===== config.mk =====
export PLATFORM = ihp-sg13g2
export DESIGN_NAME = flag_branch_unit
export DESIGN_NICKNAME = d
export VERILOG_FILES = /design/src/rtl/flag_branch_unit.sv
export SDC_FILE = /design/constraint.sdc
export NUM_CORES = 1
export LEC_CHECK = 0
export BUFFER_PORTS_ARGS = -buffer_cell sg13g2_buf_2
export CORE_MARGIN = 24
export CORE_UTILIZATION = 48
export DETAILED_ROUTE_END_ITERATION = 10
export PLACE_DENSITY = 0.89
export SYNTH_ARGS = -nofsm -noshare
export SYNTH_HDL_FRONTEND = slang
export SYNTH_SLANG_ARGS = --single-unit

===== constraint.sdc =====
create_clock -name clk -period 1.4 [get_ports clk]
set_input_delay 0.28 -clock clk [delete_from_list [all_inputs] [get_ports clk]]
set_output_delay 0.28 -clock clk [all_outputs]
set_load 0.01 [all_outputs]

===== src/rtl/flag_branch_unit.sv =====
// -----------------------------------------------------------------------------
// flag_branch_unit
//
// Purpose:
//   Consumer side of the ALU condition-code interface. Holds the architectural
//   flag register (Z, V, N), updating it from EX results according to the
//   opcode's write class. Resolves B/BR branches against those flags. A taken
//   branch produces a one-cycle registered redirect and a flush that stays
//   high for FLUSH_CYCLES cycles.
//
// Configuration macro:
//   FLAG_FWD_EN  When defined, a branch presented in the same IDLE cycle as a
//                flag-writing ALU result is evaluated on the merged new flags
//                without stalling. When undefined, that case stalls the branch
//                for one cycle so it is evaluated on the updated flags_q.
//
// Parameters:
//   FLUSH_CYCLES  number of cycles flush is high after a taken branch (1..7)
//
// Ports:
//   clk          core clock, rising edge
//   rst          asynchronous active-high reset
//   alu_valid    ALU result in EX is real this cycle
//   alu_opcode   ALU opcode of that result
//   alu_flags    ALU flags [2]=Z [1]=V [0]=N
//   br_req       branch presented for resolution
//   br_ccc       branch condition code
//   br_target    precomputed branch target
//   br_stall     request not accepted this cycle (combinational)
//   br_done      one-cycle pulse, accepted branch resolved not-taken
//   redirect     one-cycle pulse, taken branch
//   redirect_pc  branch target, valid while redirect=1, holds otherwise
//   flush        squash younger instructions
//   flags_q      current flag register
// -----------------------------------------------------------------------------
module flag_branch_unit #(
  parameter int FLUSH_CYCLES = 2
) (
  input  logic        clk,
  input  logic        rst,
  input  logic        alu_valid,
  input  logic [2:0]  alu_opcode,
  input  logic [2:0]  alu_flags,
  input  logic        br_req,
  input  logic [2:0]  br_ccc,
  input  logic [15:0] br_target,
  output logic        br_stall,
  output logic        br_done,
  output logic        redirect,
  output logic [15:0] redirect_pc,
  output logic        flush,
  output logic [2:0]  flags_q
);

  typedef enum logic [1:0] {
    ST_IDLE  = 2'd0,
    ST_REDIR = 2'd1,
    ST_FLUSH = 2'd2
  } state_t;

  localparam logic [2:0] FLUSH_RELOAD = 3'(FLUSH_CYCLES - 1);

  state_t      state_reg, state_next;
  logic [2:0]  cnt_reg, cnt_next;
  logic [2:0]  flags_reg, flags_next;
  logic        br_done_reg, br_done_next;
  logic        redirect_reg, redirect_next;
  logic        flush_reg, flush_next;
  logic [15:0] redirect_pc_reg;

  logic        wr_all;     // ADD/SUB: Z, V and N are written
  logic        wr_z;       // XOR/SLL/SRA/ROR: only Z is written
  logic        flag_wr;
  logic [2:0]  flags_merged;
  logic [2:0]  eval_flags;
  logic        hazard;
  logic        accept;
  logic        taken;

  // Branch condition evaluation on a Z/V/N triple.
  function automatic logic cond_met(input logic [2:0] ccc, input logic [2:0] f);
    logic z, v, n;
    z = f[2];
    v = f[1];
    n = f[0];
    case (ccc)
      3'b000:  cond_met = !z;                  // NEQ
      3'b001:  cond_met = z;                   // EQ
      3'b010:  cond_met = !z && !n;            // GT
      3'b011:  cond_met = n;                   // LT
      3'b100:  cond_met = z || (!z && !n);     // GTE
      3'b101:  cond_met = n || z;              // LTE
      3'b110:  cond_met = v;                   // OVFL
      default: cond_met = 1'b1;                // always
    endcase
  endfunction

  // ---------------------------------------------------------------------------
  // Flag write path
  // ---------------------------------------------------------------------------
  assign wr_all = (alu_opcode == 3'b000) || (alu_opcode == 3'b001);
  assign wr_z   = (alu_opcode == 3'b010) || (alu_opcode == 3'b100) ||
                  (alu_opcode == 3'b101) || (alu_opcode == 3'b110);

  // Results arriving under flush belong to squashed instructions.
  assign flag_wr = alu_valid && !flush_reg && (wr_all || wr_z);

  assign flags_merged = {(wr_all || wr_z) ? alu_flags[2]   : flags_reg[2],
                         wr_all           ? alu_flags[1:0] : flags_reg[1:0]};

  assign flags_next = flag_wr ? flags_merged : flags_reg;

  // ---------------------------------------------------------------------------
  // Branch acceptance and evaluation
  // ---------------------------------------------------------------------------
`ifdef FLAG_FWD_EN
  // Same-cycle flag write is forwarded into the evaluation; no hazard stall.
  assign hazard     = 1'b0;
  assign eval_flags = flag_wr ? flags_merged : flags_reg;
`else
  // Same-cycle flag write holds the branch one cycle so it sees flags_q.
  assign hazard     = flag_wr && br_req;
  assign eval_flags = flags_reg;
`endif

  assign br_stall = (state_reg != ST_IDLE) || hazard;
  assign accept   = br_req && !br_stall;
  assign taken    = accept && cond_met(br_ccc, eval_flags);

  // ---------------------------------------------------------------------------
  // FSM: state register
  // ---------------------------------------------------------------------------
  always_ff @(posedge clk or posedge rst) begin
    if (rst) begin
      state_reg <= ST_IDLE;
      cnt_reg   <= 3'd0;
    end else begin
      state_reg <= state_next;
      cnt_reg   <= cnt_next;
    end
  end

  // ---------------------------------------------------------------------------
  // FSM: next state and next values of the registered outputs
  // ---------------------------------------------------------------------------
  always_comb begin
    state_next    = state_reg;
    cnt_next      = cnt_reg;
    br_done_next  = 1'b0;
    case (state_reg)
      ST_IDLE: begin
        if (taken) begin
          state_next = ST_REDIR;
        end
        br_done_next = accept && !taken;
      end
      ST_REDIR: begin
        if (FLUSH_CYCLES <= 1) begin
          state_next = ST_IDLE;
        end else begin
          state_next = ST_FLUSH;
          cnt_next   = FLUSH_RELOAD;
        end
      end
      ST_FLUSH: begin
        if (cnt_reg <= 3'd1) begin
          state_next = ST_IDLE;
        end else begin
          cnt_next = cnt_reg - 3'd1;
        end
      end
      default: begin
        state_next = ST_IDLE;
      end
    endcase
    // Outputs are registered copies of what the next state implies, so they
    // line up exactly with the state they describe.
    redirect_next = (state_next == ST_REDIR);
    flush_next    = (state_next != ST_IDLE);
  end

  // ---------------------------------------------------------------------------
  // Registered outputs and flag register
  // ---------------------------------------------------------------------------
  always_ff @(posedge clk or posedge rst) begin
    if (rst) begin
      flags_reg       <= 3'b000;
      br_done_reg     <= 1'b0;
      redirect_reg    <= 1'b0;
      flush_reg       <= 1'b0;
      redirect_pc_reg <= 16'h0000;
    end else begin
      flags_reg    <= flags_next;
      br_done_reg  <= br_done_next;
      redirect_reg <= redirect_next;
      flush_reg    <= flush_next;
      // Target is captured at acceptance and held until the next taken branch.
      if (taken) begin
        redirect_pc_reg <= br_target;
      end
    end
  end

  assign br_done     = br_done_reg;
  assign redirect    = redirect_reg;
  assign redirect_pc = redirect_pc_reg;
  assign flush       = flush_reg;
  assign flags_q     = flags_reg;

endmodule

After elaboration in Yosys (flattened, before gate mapping)
Cells that the tools add are included.
W data, S select, Z words.
{"block": "op_classes", "add_sub_neg": 1, "magnitude_cmp": 1, "n_eq_ne": 15, "muxes": 7, "reduce_logical": 29}
{"op": "$eq A3 B3 Y1 const B", "count": 6}
{"op": "$eq A3 B2 Y1 const B", "count": 3}
{"op": "$logic_or A1 B1 Y1", "count": 8}
{"op": "$logic_and A1 B1 Y1", "count": 7}
{"op": "$pmux W1 S7", "count": 1}
{"op": "$eq A3 B1 Y1 const B", "count": 2}
{"op": "$logic_not A3 Y1", "count": 2}
{"op": "$pmux W2 S3", "count": 1}
{"op": "$pmux W3 S2", "count": 1}
{"op": "$reduce_and A2 Y1", "count": 3}
{"op": "$reduce_bool A2 Y1", "count": 3}
{"op": "$logic_not A1 Y1", "count": 5}
{"op": "$eq A2 B1 Y1 const B", "count": 2}
{"op": "$mux W2", "count": 2}
{"op": "$le A3 B1 Y1 const B", "count": 1}
{"op": "$mux W3", "count": 1}
{"op": "$sub A3 B1 Y3 const B", "count": 1}
{"op": "$eq A2 B2 Y1 const B", "count": 1}
{"op": "$logic_not A2 Y1", "count": 1}
{"op": "$ne A2 B2 Y1 const B", "count": 1}
{"op": "$mux W1", "count": 1}
{"block": "word_totals", "ff_bits": 27, "in_bits": 29, "out_inout_bits": 23, "wordCells": 61}

Logic depth before layout (Yosys ltp)
Gate-level depths: netlist of the first run.
{"block": "logic_depth", "depth_word": 14, "depth_mapped": 7, "depth_no_buf": 5}

Worst setup path before layout of the first run
Ideal clock, no wire load.
{"block": "synth_path", "path_kind": "input to register", "startpoint": "in br_ccc[2]", "endpoint": "reg redirect_pc_reg[10], in the netlist redirect_pc[10]", "setup_time_ns": 0.118, "arrival_ns": 0.971, "t_required_ns": 1.282, "path_slack_ns": 0.310, "path_stages": 7, "n_path_buf": 2, "cell_sequence": "and2_1 a221oi_1 a22oi_1 nand2b_1 buf_8 buf_16 mux2_1"}
{"block": "synth_between", "elab_chain_len": 3}
{"element": "start: declaration", "line": "45", "rtl": "input logic [2:0] br_ccc,"}
{"element": "$eq A3 B3 Y1, or another cell as far along", "line": "86", "rtl": "case (ccc)"}
{"element": "$pmux W1 S7 *", "line": "86"}
{"element": "$logic_and A1 B1 Y1 *", "line": "128", "rtl": "assign taken = accept && cond_met(br_ccc, eval_flags);"}
{"element": "end signal: assignment", "line": "199", "rtl": "redirect_pc_reg <= br_target;"}
{"element": "end: declaration", "line": "69", "rtl": "logic [15:0] redirect_pc_reg;"}
Every way passes the cells marked *; elsewhere a longest branch is shown, timed or not.
A chain may end at the register's enable or synchronous reset.

Final worst setup path of the first run
{"block": "layout_path", "startpoint": "reg flush_reg, in the netlist flush", "endpoint": "out br_stall"}
{"block": "layout_between", "elab_chain_len": 5}
{"element": "start: declaration", "line": "68", "rtl": "logic flush_reg, flush_next;"}
{"element": "start signal: assignment", "line": "196", "rtl": "flush_reg <= flush_next;"}
{"element": "$logic_not A1 Y1", "line": "106", "rtl": "assign flag_wr = alu_valid && !flush_reg && (wr_all || wr_z);"}
{"element": "$logic_and A1 B1 Y1 (2 in series)", "line": "106"}
{"element": "$logic_and A1 B1 Y1", "line": "122", "rtl": "assign hazard = flag_wr && br_req;"}
{"element": "$logic_or A1 B1 Y1", "line": "126", "rtl": "assign br_stall = (state_reg != ST_IDLE) || hazard;"}
{"element": "end: declaration", "line": "47", "rtl": "output logic br_stall,"}
Every way passes these cells.

==> results.sh, run 1 <==
export IMPL_run_status="finished, final reports clean"
export IMPL_grt_pass1_wl_um=6336
export IMPL_slowest_delay_ns=0.20
export IMPL_postSynthAreaPerCell_um2=23.01
export IMPL_setup_tns_final_ns=0
export IMPL_row_count=16
export IMPL_start_util_pct=52.65
export IMPL_chipHeight_um=114.0
export IMPL_cts_root_buf="buf_2"
export IMPL_hold_ws_ns=0.2585
export IMPL_via_per_inst=5.549
export IMPL_mostFrequentLayoutCell="buf_2"
export IMPL_taps=0
export IMPL_cp_cell_sequence="nand2b_1 > a21oi_1 > a21o_1 > buf_2"
export IMPL_dpl_cell_count=146
export IMPL_min_from="alu_flags[1]"
export IMPL_cts_sinks=26
export IMPL_drt_initial_drc_count=73
export IMPL_clk_pin_slew_ns=0.07
export IMPL_cts_resized=0
export IMPL_finalCritPeriodShare_pct=83.94
export IMPL_crit_slowest_cell="dfrbpq_1"
export IMPL_ys_warnings_count=1
export IMPL_port_buffers=51
export IMPL_cts_buffer_depth=2
export IMPL_place_gp_congestion=0.5379
export IMPL_max_cap_violations=0
export IMPL_layout_drive_gt1_share_pct=44.44
export IMPL_clk_latency_ns=0.20
export IMPL_r2r_start="flags_q[2]"
export IMPL_crit_family="compound AO/OA/AOI/OAI gates"
export IMPL_finalClockSkew_ns=0.002118
export IMPL_grt_usage_pct=4.760
export IMPL_p_per_area_nw_per_um2=882.1
export IMPL_fp_dieW_um=114.0
export IMPL_cts_tree="done"
export IMPL_hold_depth=2
export IMPL_nets=182
export IMPL_max_slew_margin_pct=90.92
export IMPL_drc=0
export IMPL_synth_area_um2=2094
export IMPL_rsz0062_at_grt="false"
export IMPL_grt_max_degree=9
export IMPL_cp_num_buf_inv=1
export IMPL_post_dp_cell_area_um2=2533
export IMPL_cp_max_fo=3
export IMPL_slew_viol_final=0
export IMPL_drv_fanout=0
export IMPL_core_area_um2=3977
export IMPL_cts_buffers=5
export IMPL_crit_end="br_stall"
export IMPL_fmax_ghz=0.8510
export IMPL_min_path_type="in2reg"
export IMPL_crit_required_ns=1.12
export IMPL_end_kind="primary output"
export IMPL_synth_seq_area_share_pct=60.84
export IMPL_io_pins=52
export IMPL_area_growth_syn_to_layout_pct=23.66
export IMPL_holdBufCountCts=0
export IMPL_grt_pass1_vias=927
export IMPL_tightest_slew_ns=0.2276
export IMPL_setup_violations=0
export IMPL_antenna_left=0
export IMPL_wl_um=4336
export IMPL_peakVddDrop_uv=8158
export IMPL_r2r_end="redirect_pc[2]"
export IMPL_worstSetupPathType="reg2out"
export IMPL_ys_types=21
export IMPL_period_minus_slack_ns=1.175
export IMPL_h_tree_depth=2
export IMPL_dpl_hpwl_um=3678
export IMPL_startpoint_type="flip-flop"
export IMPL_postLayoutCellArea_um2=2589
export IMPL_finalHoldViolations=0
export IMPL_synth_seq_cells=26
export IMPL_n_antenna_cell=0
export IMPL_reg2reg_slack_ns=0.28
export IMPL_overflow=0
export IMPL_antenna_found_initial=0
export IMPL_r2r_cells=6
export IMPL_crit_cells=4
export IMPL_dieArea_um2=13010
export IMPL_vias=849
export IMPL_startpoint="flush"
export IMPL_largest_reg_flops=16
export IMPL_avgRoutedWirePerCell_um=28.34
export IMPL_final_cell_mix="buf_2, dfrbpq_1, mux2_1, inv_1, mux2_2"
export IMPL_synthCells=91
export IMPL_p_leak_uw=0.1046
export IMPL_firstDrtPassIters=4
export IMPL_syn_nets=120
export IMPL_fin_cells=153
export IMPL_critical_path_arrival_ns=0.90
export IMPL_cts_setup_buffers=0
## where the power goes
| part | switching, µW | internal [µW] |
|---|---|---|
| clock network | 148 | 76.1 |
| registers | 96.4 | 1360 |
| logic | 241 | 358 |
| total | 485 | 1800 |
## logic make-up after synthesis
kind of cell           after synthesis  share of synthesized area [%]
DFF                                 26                          60.84
AOI/OAI and AO/OA                   15                          7.272
and+or+nand+nor                     20                          8.666
buffers and inverters               11                          6.066
muxes                               19                          17.16
## metrics by stage
stage          total power [µW]  util, %  setup slack, ns
3_5_place_dp               2095    63.69           0.1122
5_1_grt                    2395    65.10           0.1030
2_1_floorplan              1807        -           0.3104
6_report                   2284    65.10           0.2249
4_1_cts                    2306    65.10           0.2043
3_3_place_gp               2075    63.69           0.1875
## cell usage after synthesis
cell / number / share of area [%]
dfrbpq_1: 26 / 61
mux2_1: 11 / 9.5
inv_1: 8 / 2.1
mux2_2: 8 / 7.6
o21ai_1: 6 / 2.6
a22oi_1: 4 / 2.1
nand2b_1: 4 / 1.7
nor2_1: 4 / 1.4
a21oi_1: 3 / 1.3
and2_1: 3 / 1.3
nand2_1: 3 / 1.0
nor2b_1: 2 / 0.87
a21o_1: 1 / 0.61
a221oi_1: 1 / 0.69
buf_16: 1 / 2.2
buf_4: 1 / 0.69
buf_8: 1 / 1.1
nor3_1: 1 / 0.43
nor3_2: 1 / 0.78
or2_2: 1 / 0.52
or3_1: 1 / 0.61
## cell type report
type / count / area, µm²
fill: 193 / 1388
sequential: 26 / 1274
multi-input combinational: 54 / 693.1
timing repair buffer: 58 / 522.5
clock buffer: 5 / 45.36
inverter: 8 / 43.55
clock inverter: 2 / 10.89
## layer usage
metal,routed length (µm),up-vias,global-route usage [%]
Metal3,1894,20,7.485
Metal1,-,456,-
Metal2,2334,373,12.10
Metal4,107,0,0
Metal5,0,-,0
## worst min path at each step
stage / end / slack [ns]
6_report: flags_q[1] / 0.26
3_3_place_gp: cnt_reg[2] / 0.29
2_1_floorplan: cnt_reg[2] / 0.28
3_5_place_dp: cnt_reg[2] / 0.31
5_1_grt: flags_q[2] / 0.23
4_1_cts: flags_q[1] / 0.25
Power figures use the tool's default switching activity.
==> run 2: changes to the inputs <==
==> constraint.sdc (replaced) <==
create_clock -name clk -period 1.2 [get_ports clk]
set_input_delay 0.24 -clock clk [delete_from_list [all_inputs] [get_ports clk]]
set_output_delay 0.24 -clock clk [all_outputs]
set_load 0.01 [all_outputs]
==> run 2 against run 1 <==
- first-iteration DRC count down 27%
- largest cell class unchanged
- combinational power up 18%
- sequential power up 16%
- critical path depth up 1
- final area up 1.9%
- clock power up 15%
==> results.sh, run 2 (same netlist as run 1, synthesis figures left out) <==
export IMPL_busiest_layer="Metal2"
export IMPL_tightest_slew_ns=0.2075
export IMPL_clk_latency_ns=0.20
export IMPL_run_status="finished, final reports clean"
export IMPL_utilization_pct=66.33
export IMPL_crit_cells=5
export IMPL_grt_usage_pct=4.574
export IMPL_port_buffers=51
export IMPL_cts_root_buf="buf_2"
export IMPL_taps=0
export IMPL_antenna_found_initial=0
export IMPL_dieArea_um2=13010
export IMPL_pwr_share_clk_pct=9.6
export IMPL_place_gp_congestion=0.5312
export IMPL_reg2reg_slack_ns=0.10
export IMPL_max_cap_violations=0
export IMPL_worstSetupPathType="reg2out"
export IMPL_overflow=0
export IMPL_crit_required_ns=0.96
export IMPL_fin_cells=155
export IMPL_drc=0
export IMPL_core_area_um2=3977
export IMPL_cts_buffers=5
export IMPL_area_growth_syn_to_layout_pct=26.00
export IMPL_r2r_end="redirect_pc[15]"
export IMPL_cp_max_fo=2
export IMPL_antenna_left=0
export IMPL_chipHeight_um=114.0
export IMPL_setup_violations=0
export IMPL_crit_family="flip-flops"
export IMPL_final_cell_mix="buf_2, dfrbpq_1, mux2_1, inv_1, mux2_2"
export IMPL_grt_pass1_wl_um=6127
export IMPL_crit_slowest_cell="dfrbpq_1"
export IMPL_rsz0062_at_grt="false"
export IMPL_cp_cell_sequence="nand2b_2 > a21oi_2 > buf_2 > a21o_1 > buf_2"
export IMPL_intPower_uw=2109
export IMPL_clk_pin_slew_ns=0.07
export IMPL_start_util_pct=52.65
export IMPL_seqPwrFrac_pct=63.8
export IMPL_crit_end="br_stall"
export IMPL_avgRoutedWirePerCell_um=26.81
export IMPL_n_antenna_cell=0
export IMPL_row_count=16
export IMPL_crit_path_frequent_cell="buf_2"
export IMPL_p_leak_uw=0.1042
export IMPL_setup_slack_ns=0.1027
export IMPL_cts_sinks=26
export IMPL_postLayoutCellArea_um2=2638
export IMPL_peakVddDrop_uv=6414
export IMPL_fp_dieW_um=114.0
export IMPL_end_kind="primary output"
export IMPL_dpl_hpwl_um=3528
export IMPL_switchingPower_uw=559.9
export IMPL_min_path_type="in2reg"
export IMPL_fmax_ghz=0.9113
export IMPL_dpl_cell_count=148
export IMPL_startpoint="flush"
export IMPL_grt_use_metal3_pct=7.230
export IMPL_post_dp_cell_area_um2=2566
export IMPL_use_metal4_pct=0
export IMPL_grt_max_degree=9
export IMPL_critical_path_arrival_ns=0.86
export IMPL_startpoint_type="flip-flop"
export IMPL_n_fill_cell=186
export IMPL_hold_ws_ns=0.2273
export IMPL_p_per_area_nw_per_um2=1012
export IMPL_h_tree_depth=2
export IMPL_grtUsagemetal2_pct=11.58
export IMPL_pre_cts_ws_ns=-0.04458
export IMPL_drv_fanout=0
export IMPL_period_minus_slack_ns=1.097
export IMPL_wl_um=4156
export IMPL_finalHoldViolations=0
export IMPL_mostFrequentLayoutCell="buf_2"
export IMPL_combPwrFrac_pct=26.5
export IMPL_p_sw_share_pct=20.98
export IMPL_nets=184
export IMPL_holdBufCountCts=0
export IMPL_cts_tree="done"
export IMPL_finalClockSkew_ns=0.004340
export IMPL_firstDrtPassIters=4
export IMPL_r2r_cells=6
export IMPL_r2r_start="flags_q[1]"
export IMPL_via_per_inst=5.484
export IMPL_finalCritPeriodShare_pct=91.45
export IMPL_cp_num_buf_inv=2
export IMPL_layout_drive_gt1_share_pct=47.74
export IMPL_slew_viol_final=0
export IMPL_drt_initial_drc_count=53
export IMPL_max_slew_margin_pct=91.73
export IMPL_cts_buffer_depth=2
export IMPL_slowest_delay_ns=0.20
export IMPL_vias=850
export IMPL_largest_reg_flops=16
export IMPL_grt_pass1_vias=906
export IMPL_io_pins=52
## run 2: routing by layer
metal / wire length (µm) / vias to the layer above
Metal2: 2155 / 361
Metal3: 1877 / 28
Metal4: 122 / 0
Metal1: - / 461
Metal5: 0 / -
## run 2: worst min-delay path by stage
stage | start | end | slack (ns) | cells past startpoint
6_report | br_target[10] | redirect_pc[10] | 0.23 | 2
5_1_grt | alu_flags[1] | flags_q[1] | 0.19 | 2
3_5_place_dp | cnt_reg[2] | cnt_reg[2] | 0.31 | 2
2_1_floorplan | cnt_reg[2] | cnt_reg[2] | 0.28 | 2
3_3_place_gp | cnt_reg[2] | cnt_reg[2] | 0.29 | 2
4_1_cts | alu_flags[1] | flags_q[1] | 0.22 | 2
## run 2: worst register-to-register path, stage by stage, from the launching register on
cell      delay, ns
dfrbpq_1       0.22
inv_1          0.04
a221oi_1       0.15
a22oi_1        0.12
nand2b_1       0.14
buf_2          0.16
mux2_1         0.15
## run 2: repair_timing
item	4_1_cts	5_1_grt
endpoints found under the setup margin	0	16
gates resized for setup	0	4
setup buffers	0	0
## run 2: through the flow
stage / setup TNS [ns] / total power (µW)
6_report: 0 / 2669
5_1_grt: 0 / 2813
4_1_cts: 0 / 2693
3_5_place_dp: -0.3877 / 2448
3_3_place_gp: 0 / 2428
2_1_floorplan: 0 / 2108
## run 2: power groups by stage
stage	clock network, µW	registers (µW)	logic (µW)
finish	257	1700	708
global route	306	1730	776
CTS	266	1710	720
detailed placement	0	1720	725
global placement	0	1730	703
floorplan	0	1780	333
## run 2: cell type report
cell class | instances | area [µm²] | share of cell area [%]
clock inverter | 2 | 10.89 | 0.4127
multi-input combinational | 54 | 707.6 | 26.82
inverter | 8 | 43.55 | 1.651
clock buffer | 5 | 45.36 | 1.719
timing repair buffer | 60 | 557.0 | 21.11
sequential | 26 | 1274 | 48.28
==> run 3: changes to the inputs <==
--- a/config.mk
+++ b/config.mk
@@ -7,9 +7,9 @@
 export LEC_CHECK = 0
 export BUFFER_PORTS_ARGS = -buffer_cell sg13g2_buf_2
 export CORE_MARGIN = 24
-export CORE_UTILIZATION = 48
+export CORE_UTILIZATION = 52
 export DETAILED_ROUTE_END_ITERATION = 10
-export PLACE_DENSITY = 0.89
+export PLACE_DENSITY = 0.95
 export SYNTH_ARGS = -nofsm -noshare
 export SYNTH_HDL_FRONTEND = slang
 export SYNTH_SLANG_ARGS = --single-unit
==> constraint.sdc (replaced) <==
create_clock -name clk -period 1.3 [get_ports clk]
set_input_delay 0.26 -clock clk [delete_from_list [all_inputs] [get_ports clk]]
set_output_delay 0.26 -clock clk [all_outputs]
set_load 0.01 [all_outputs]
==> run 3 against run 2 <==
- first-iteration DRC count increased by 40%
- setup slack improved by 0.032 ns
- via count decreased by 1.6%
- sequential power decreased by 7%
- non-clock buffer count unchanged
- die area decreased by 4.5%
- count of clock-buffer cells in the layout unchanged
- critical path type unchanged
- critical endpoint unchanged
- largest cell class unchanged
- highest routed layer unchanged
==> results.sh, run 3 (same netlist as run 1, synthesis figures left out) <==
export IMPL_cp_cell_sequence="nand2b_1 > a21oi_1 > buf_1 > a21o_1 > buf_2"
export IMPL_crit_required_ns=1.04
export IMPL_pwr_share_clk_pct=9.5
export IMPL_fp_dieW_um=111.5
export IMPL_rsz0062_at_grt="false"
export IMPL_cts_root_buf="buf_2"
export IMPL_via_per_inst=5.394
export IMPL_finalClockSkew_ns=0.008385
export IMPL_drt_initial_drc_count=74
export IMPL_slowest_delay_ns=0.19
export IMPL_p_per_area_nw_per_um2=947.5
export IMPL_cts_resized=0
export IMPL_p_sw_share_pct=21.30
export IMPL_power_total_uw=2462
export IMPL_holdBufCountCts=0
export IMPL_route_metal4_wl_um=75
export IMPL_setup_tns_final_ns=0
export IMPL_firstDrtPassIters=4
export IMPL_run_status="finished, final reports clean"
export IMPL_taps=0
export IMPL_max_cap_violations=0
export IMPL_reg2reg_slack_ns=0.15
export IMPL_overflow=0
export IMPL_grt_pass1_wl_um=6415
export IMPL_r2r_start="flags_q[2]"
export IMPL_crit_family="compound AO/OA/AOI/OAI gates"
export IMPL_p_leak_uw=0.09832
export IMPL_tightest_slew_ns=0.1955
export IMPL_nets=184
export IMPL_chipHeight_um=111.5
export IMPL_r2r_end="redirect_pc[0]"
export IMPL_area_growth_syn_to_layout_pct=24.09
export IMPL_layout_drive_gt1_share_pct=43.87
export IMPL_crit_cells=5
export IMPL_drv_fanout=0
export IMPL_mostFrequentLayoutCell="buf_2"
export IMPL_min_path_type="in2reg"
export IMPL_grt_pass1_vias=897
export IMPL_grt_usage_pct=4.949
export IMPL_metal2Wirelength_um=2258
export IMPL_cts_buffers=5
export IMPL_finalCritPeriodShare_pct=89.63
export IMPL_worstSetupPathType="reg2out"
export IMPL_utilization_pct=67.80
export IMPL_hold_depth=2
export IMPL_final_cell_mix="buf_2, dfrbpq_1, mux2_1, inv_1, mux2_2"
export IMPL_combPwrFrac_pct=26.4
export IMPL_startpoint_type="flip-flop"
export IMPL_antenna_found_initial=0
export IMPL_dr_wl_metal3_um=2012
export IMPL_clk_pin_slew_ns=0.07
export IMPL_cts_buffer_depth=2
export IMPL_n_antenna_cell=0
export IMPL_row_count=16
export IMPL_drc=0
export IMPL_end_kind="primary output"
export IMPL_r2r_cells=6
export IMPL_setup_slack_ns=0.1348
export IMPL_period_minus_slack_ns=1.165
export IMPL_port_buffers=51
export IMPL_wl_um=4346
export IMPL_h_tree_depth=2
export IMPL_clk_latency_ns=0.20
export IMPL_antenna_left=0
export IMPL_start_util_pct=54.64
export IMPL_finalHoldViolations=0
export IMPL_dieArea_um2=12420
export IMPL_intPower_uw=1937
export IMPL_seqPwrFrac_pct=64.1
export IMPL_max_slew_margin_pct=92.20
export IMPL_pre_cts_ws_ns=0.05926
export IMPL_dpl_hpwl_um=3743
export IMPL_cp_max_fo=2
export IMPL_crit_end="br_stall"
export IMPL_cts_setup_buffers=0
export IMPL_setup_violations=0
export IMPL_crit_slowest_cell="dfrbpq_1"
export IMPL_cts_tree="done"
export IMPL_cts_sinks=26
export IMPL_vias=836
export IMPL_grt_max_degree=9
export IMPL_critical_path_arrival_ns=0.91
export IMPL_place_gp_congestion=0.5892
export IMPL_largest_reg_flops=16
export IMPL_startpoint="flush"
export IMPL_core_area_um2=3832
export IMPL_switchingPower_uw=524.5
export IMPL_fmax_ghz=0.8582
export IMPL_cp_num_buf_inv=2
export IMPL_avgRoutedWirePerCell_um=28.04
export IMPL_io_pins=52
export IMPL_slew_viol_final=0
export IMPL_peakVddDrop_uv=8193
-- run 3: worst min path at each step --
| stage | from | endpoint | slack (ns) |
|---|---|---|---|
| after floorplan | cnt_reg[2] | cnt_reg[2] | 0.28 |
| after global placement | cnt_reg[2] | cnt_reg[2] | 0.29 |
| after detailed placement | cnt_reg[2] | cnt_reg[2] | 0.30 |
| after CTS | alu_flags[1] | flags_q[1] | 0.24 |
| after global routing | br_target[12] | redirect_pc[12] | 0.23 |
| final | alu_flags[1] | flags_q[1] | 0.25 |
-- run 3: routing by layer --
| metal | GRT usage (%) | up-vias | part of all wire (%) |
|---|---|---|---|
| Metal1 | - | 458 | - |
| Metal2 | 12.23 | 362 | 52 |
| Metal3 | 8.064 | 16 | 46 |
| Metal4 | 0 | 0 | 1.7 |
| Metal5 | 0 | - | 0 |
-- run 3: power by group through the flow --
stage / registers (µW) / logic (µW) / clock network (µW)
2_1_floorplan: 1640 / 307 / 0
3_3_place_gp: 1590 / 645 / 0
3_5_place_dp: 1600 / 661 / 0
4_1_cts: 1580 / 662 / 237
5_1_grt: 1610 / 708 / 268
6_report: 1580 / 650 / 235
-- run 3: area by class of cell --
| type | instances | area [µm²] |
|---|---|---|
| clock inverters | 2 | 10.89 |
| clock buffers | 5 | 45.36 |
| repair buffers | 60 | 531.6 |
| flip-flops and latches | 26 | 1274 |
| inverters | 8 | 43.55 |
| fillers | 168 | 1234 |
| multi-input cells | 54 | 693.1 |
-- run 3: stage by stage --
| step | cell area (µm²) | hold WS, ns | cells |
|---|---|---|---|
| 3_3_place_gp | 2542 | 0.2884 | 148 |
| 2_1_floorplan | 2094 | 0.2777 | 91 |
| 3_5_place_dp | 2542 | 0.3033 | 148 |
| 6_report | 2598 | 0.2463 | 155 |
| 5_1_grt | 2598 | 0.2258 | 155 |
| 4_1_cts | 2598 | 0.2427 | 155 |
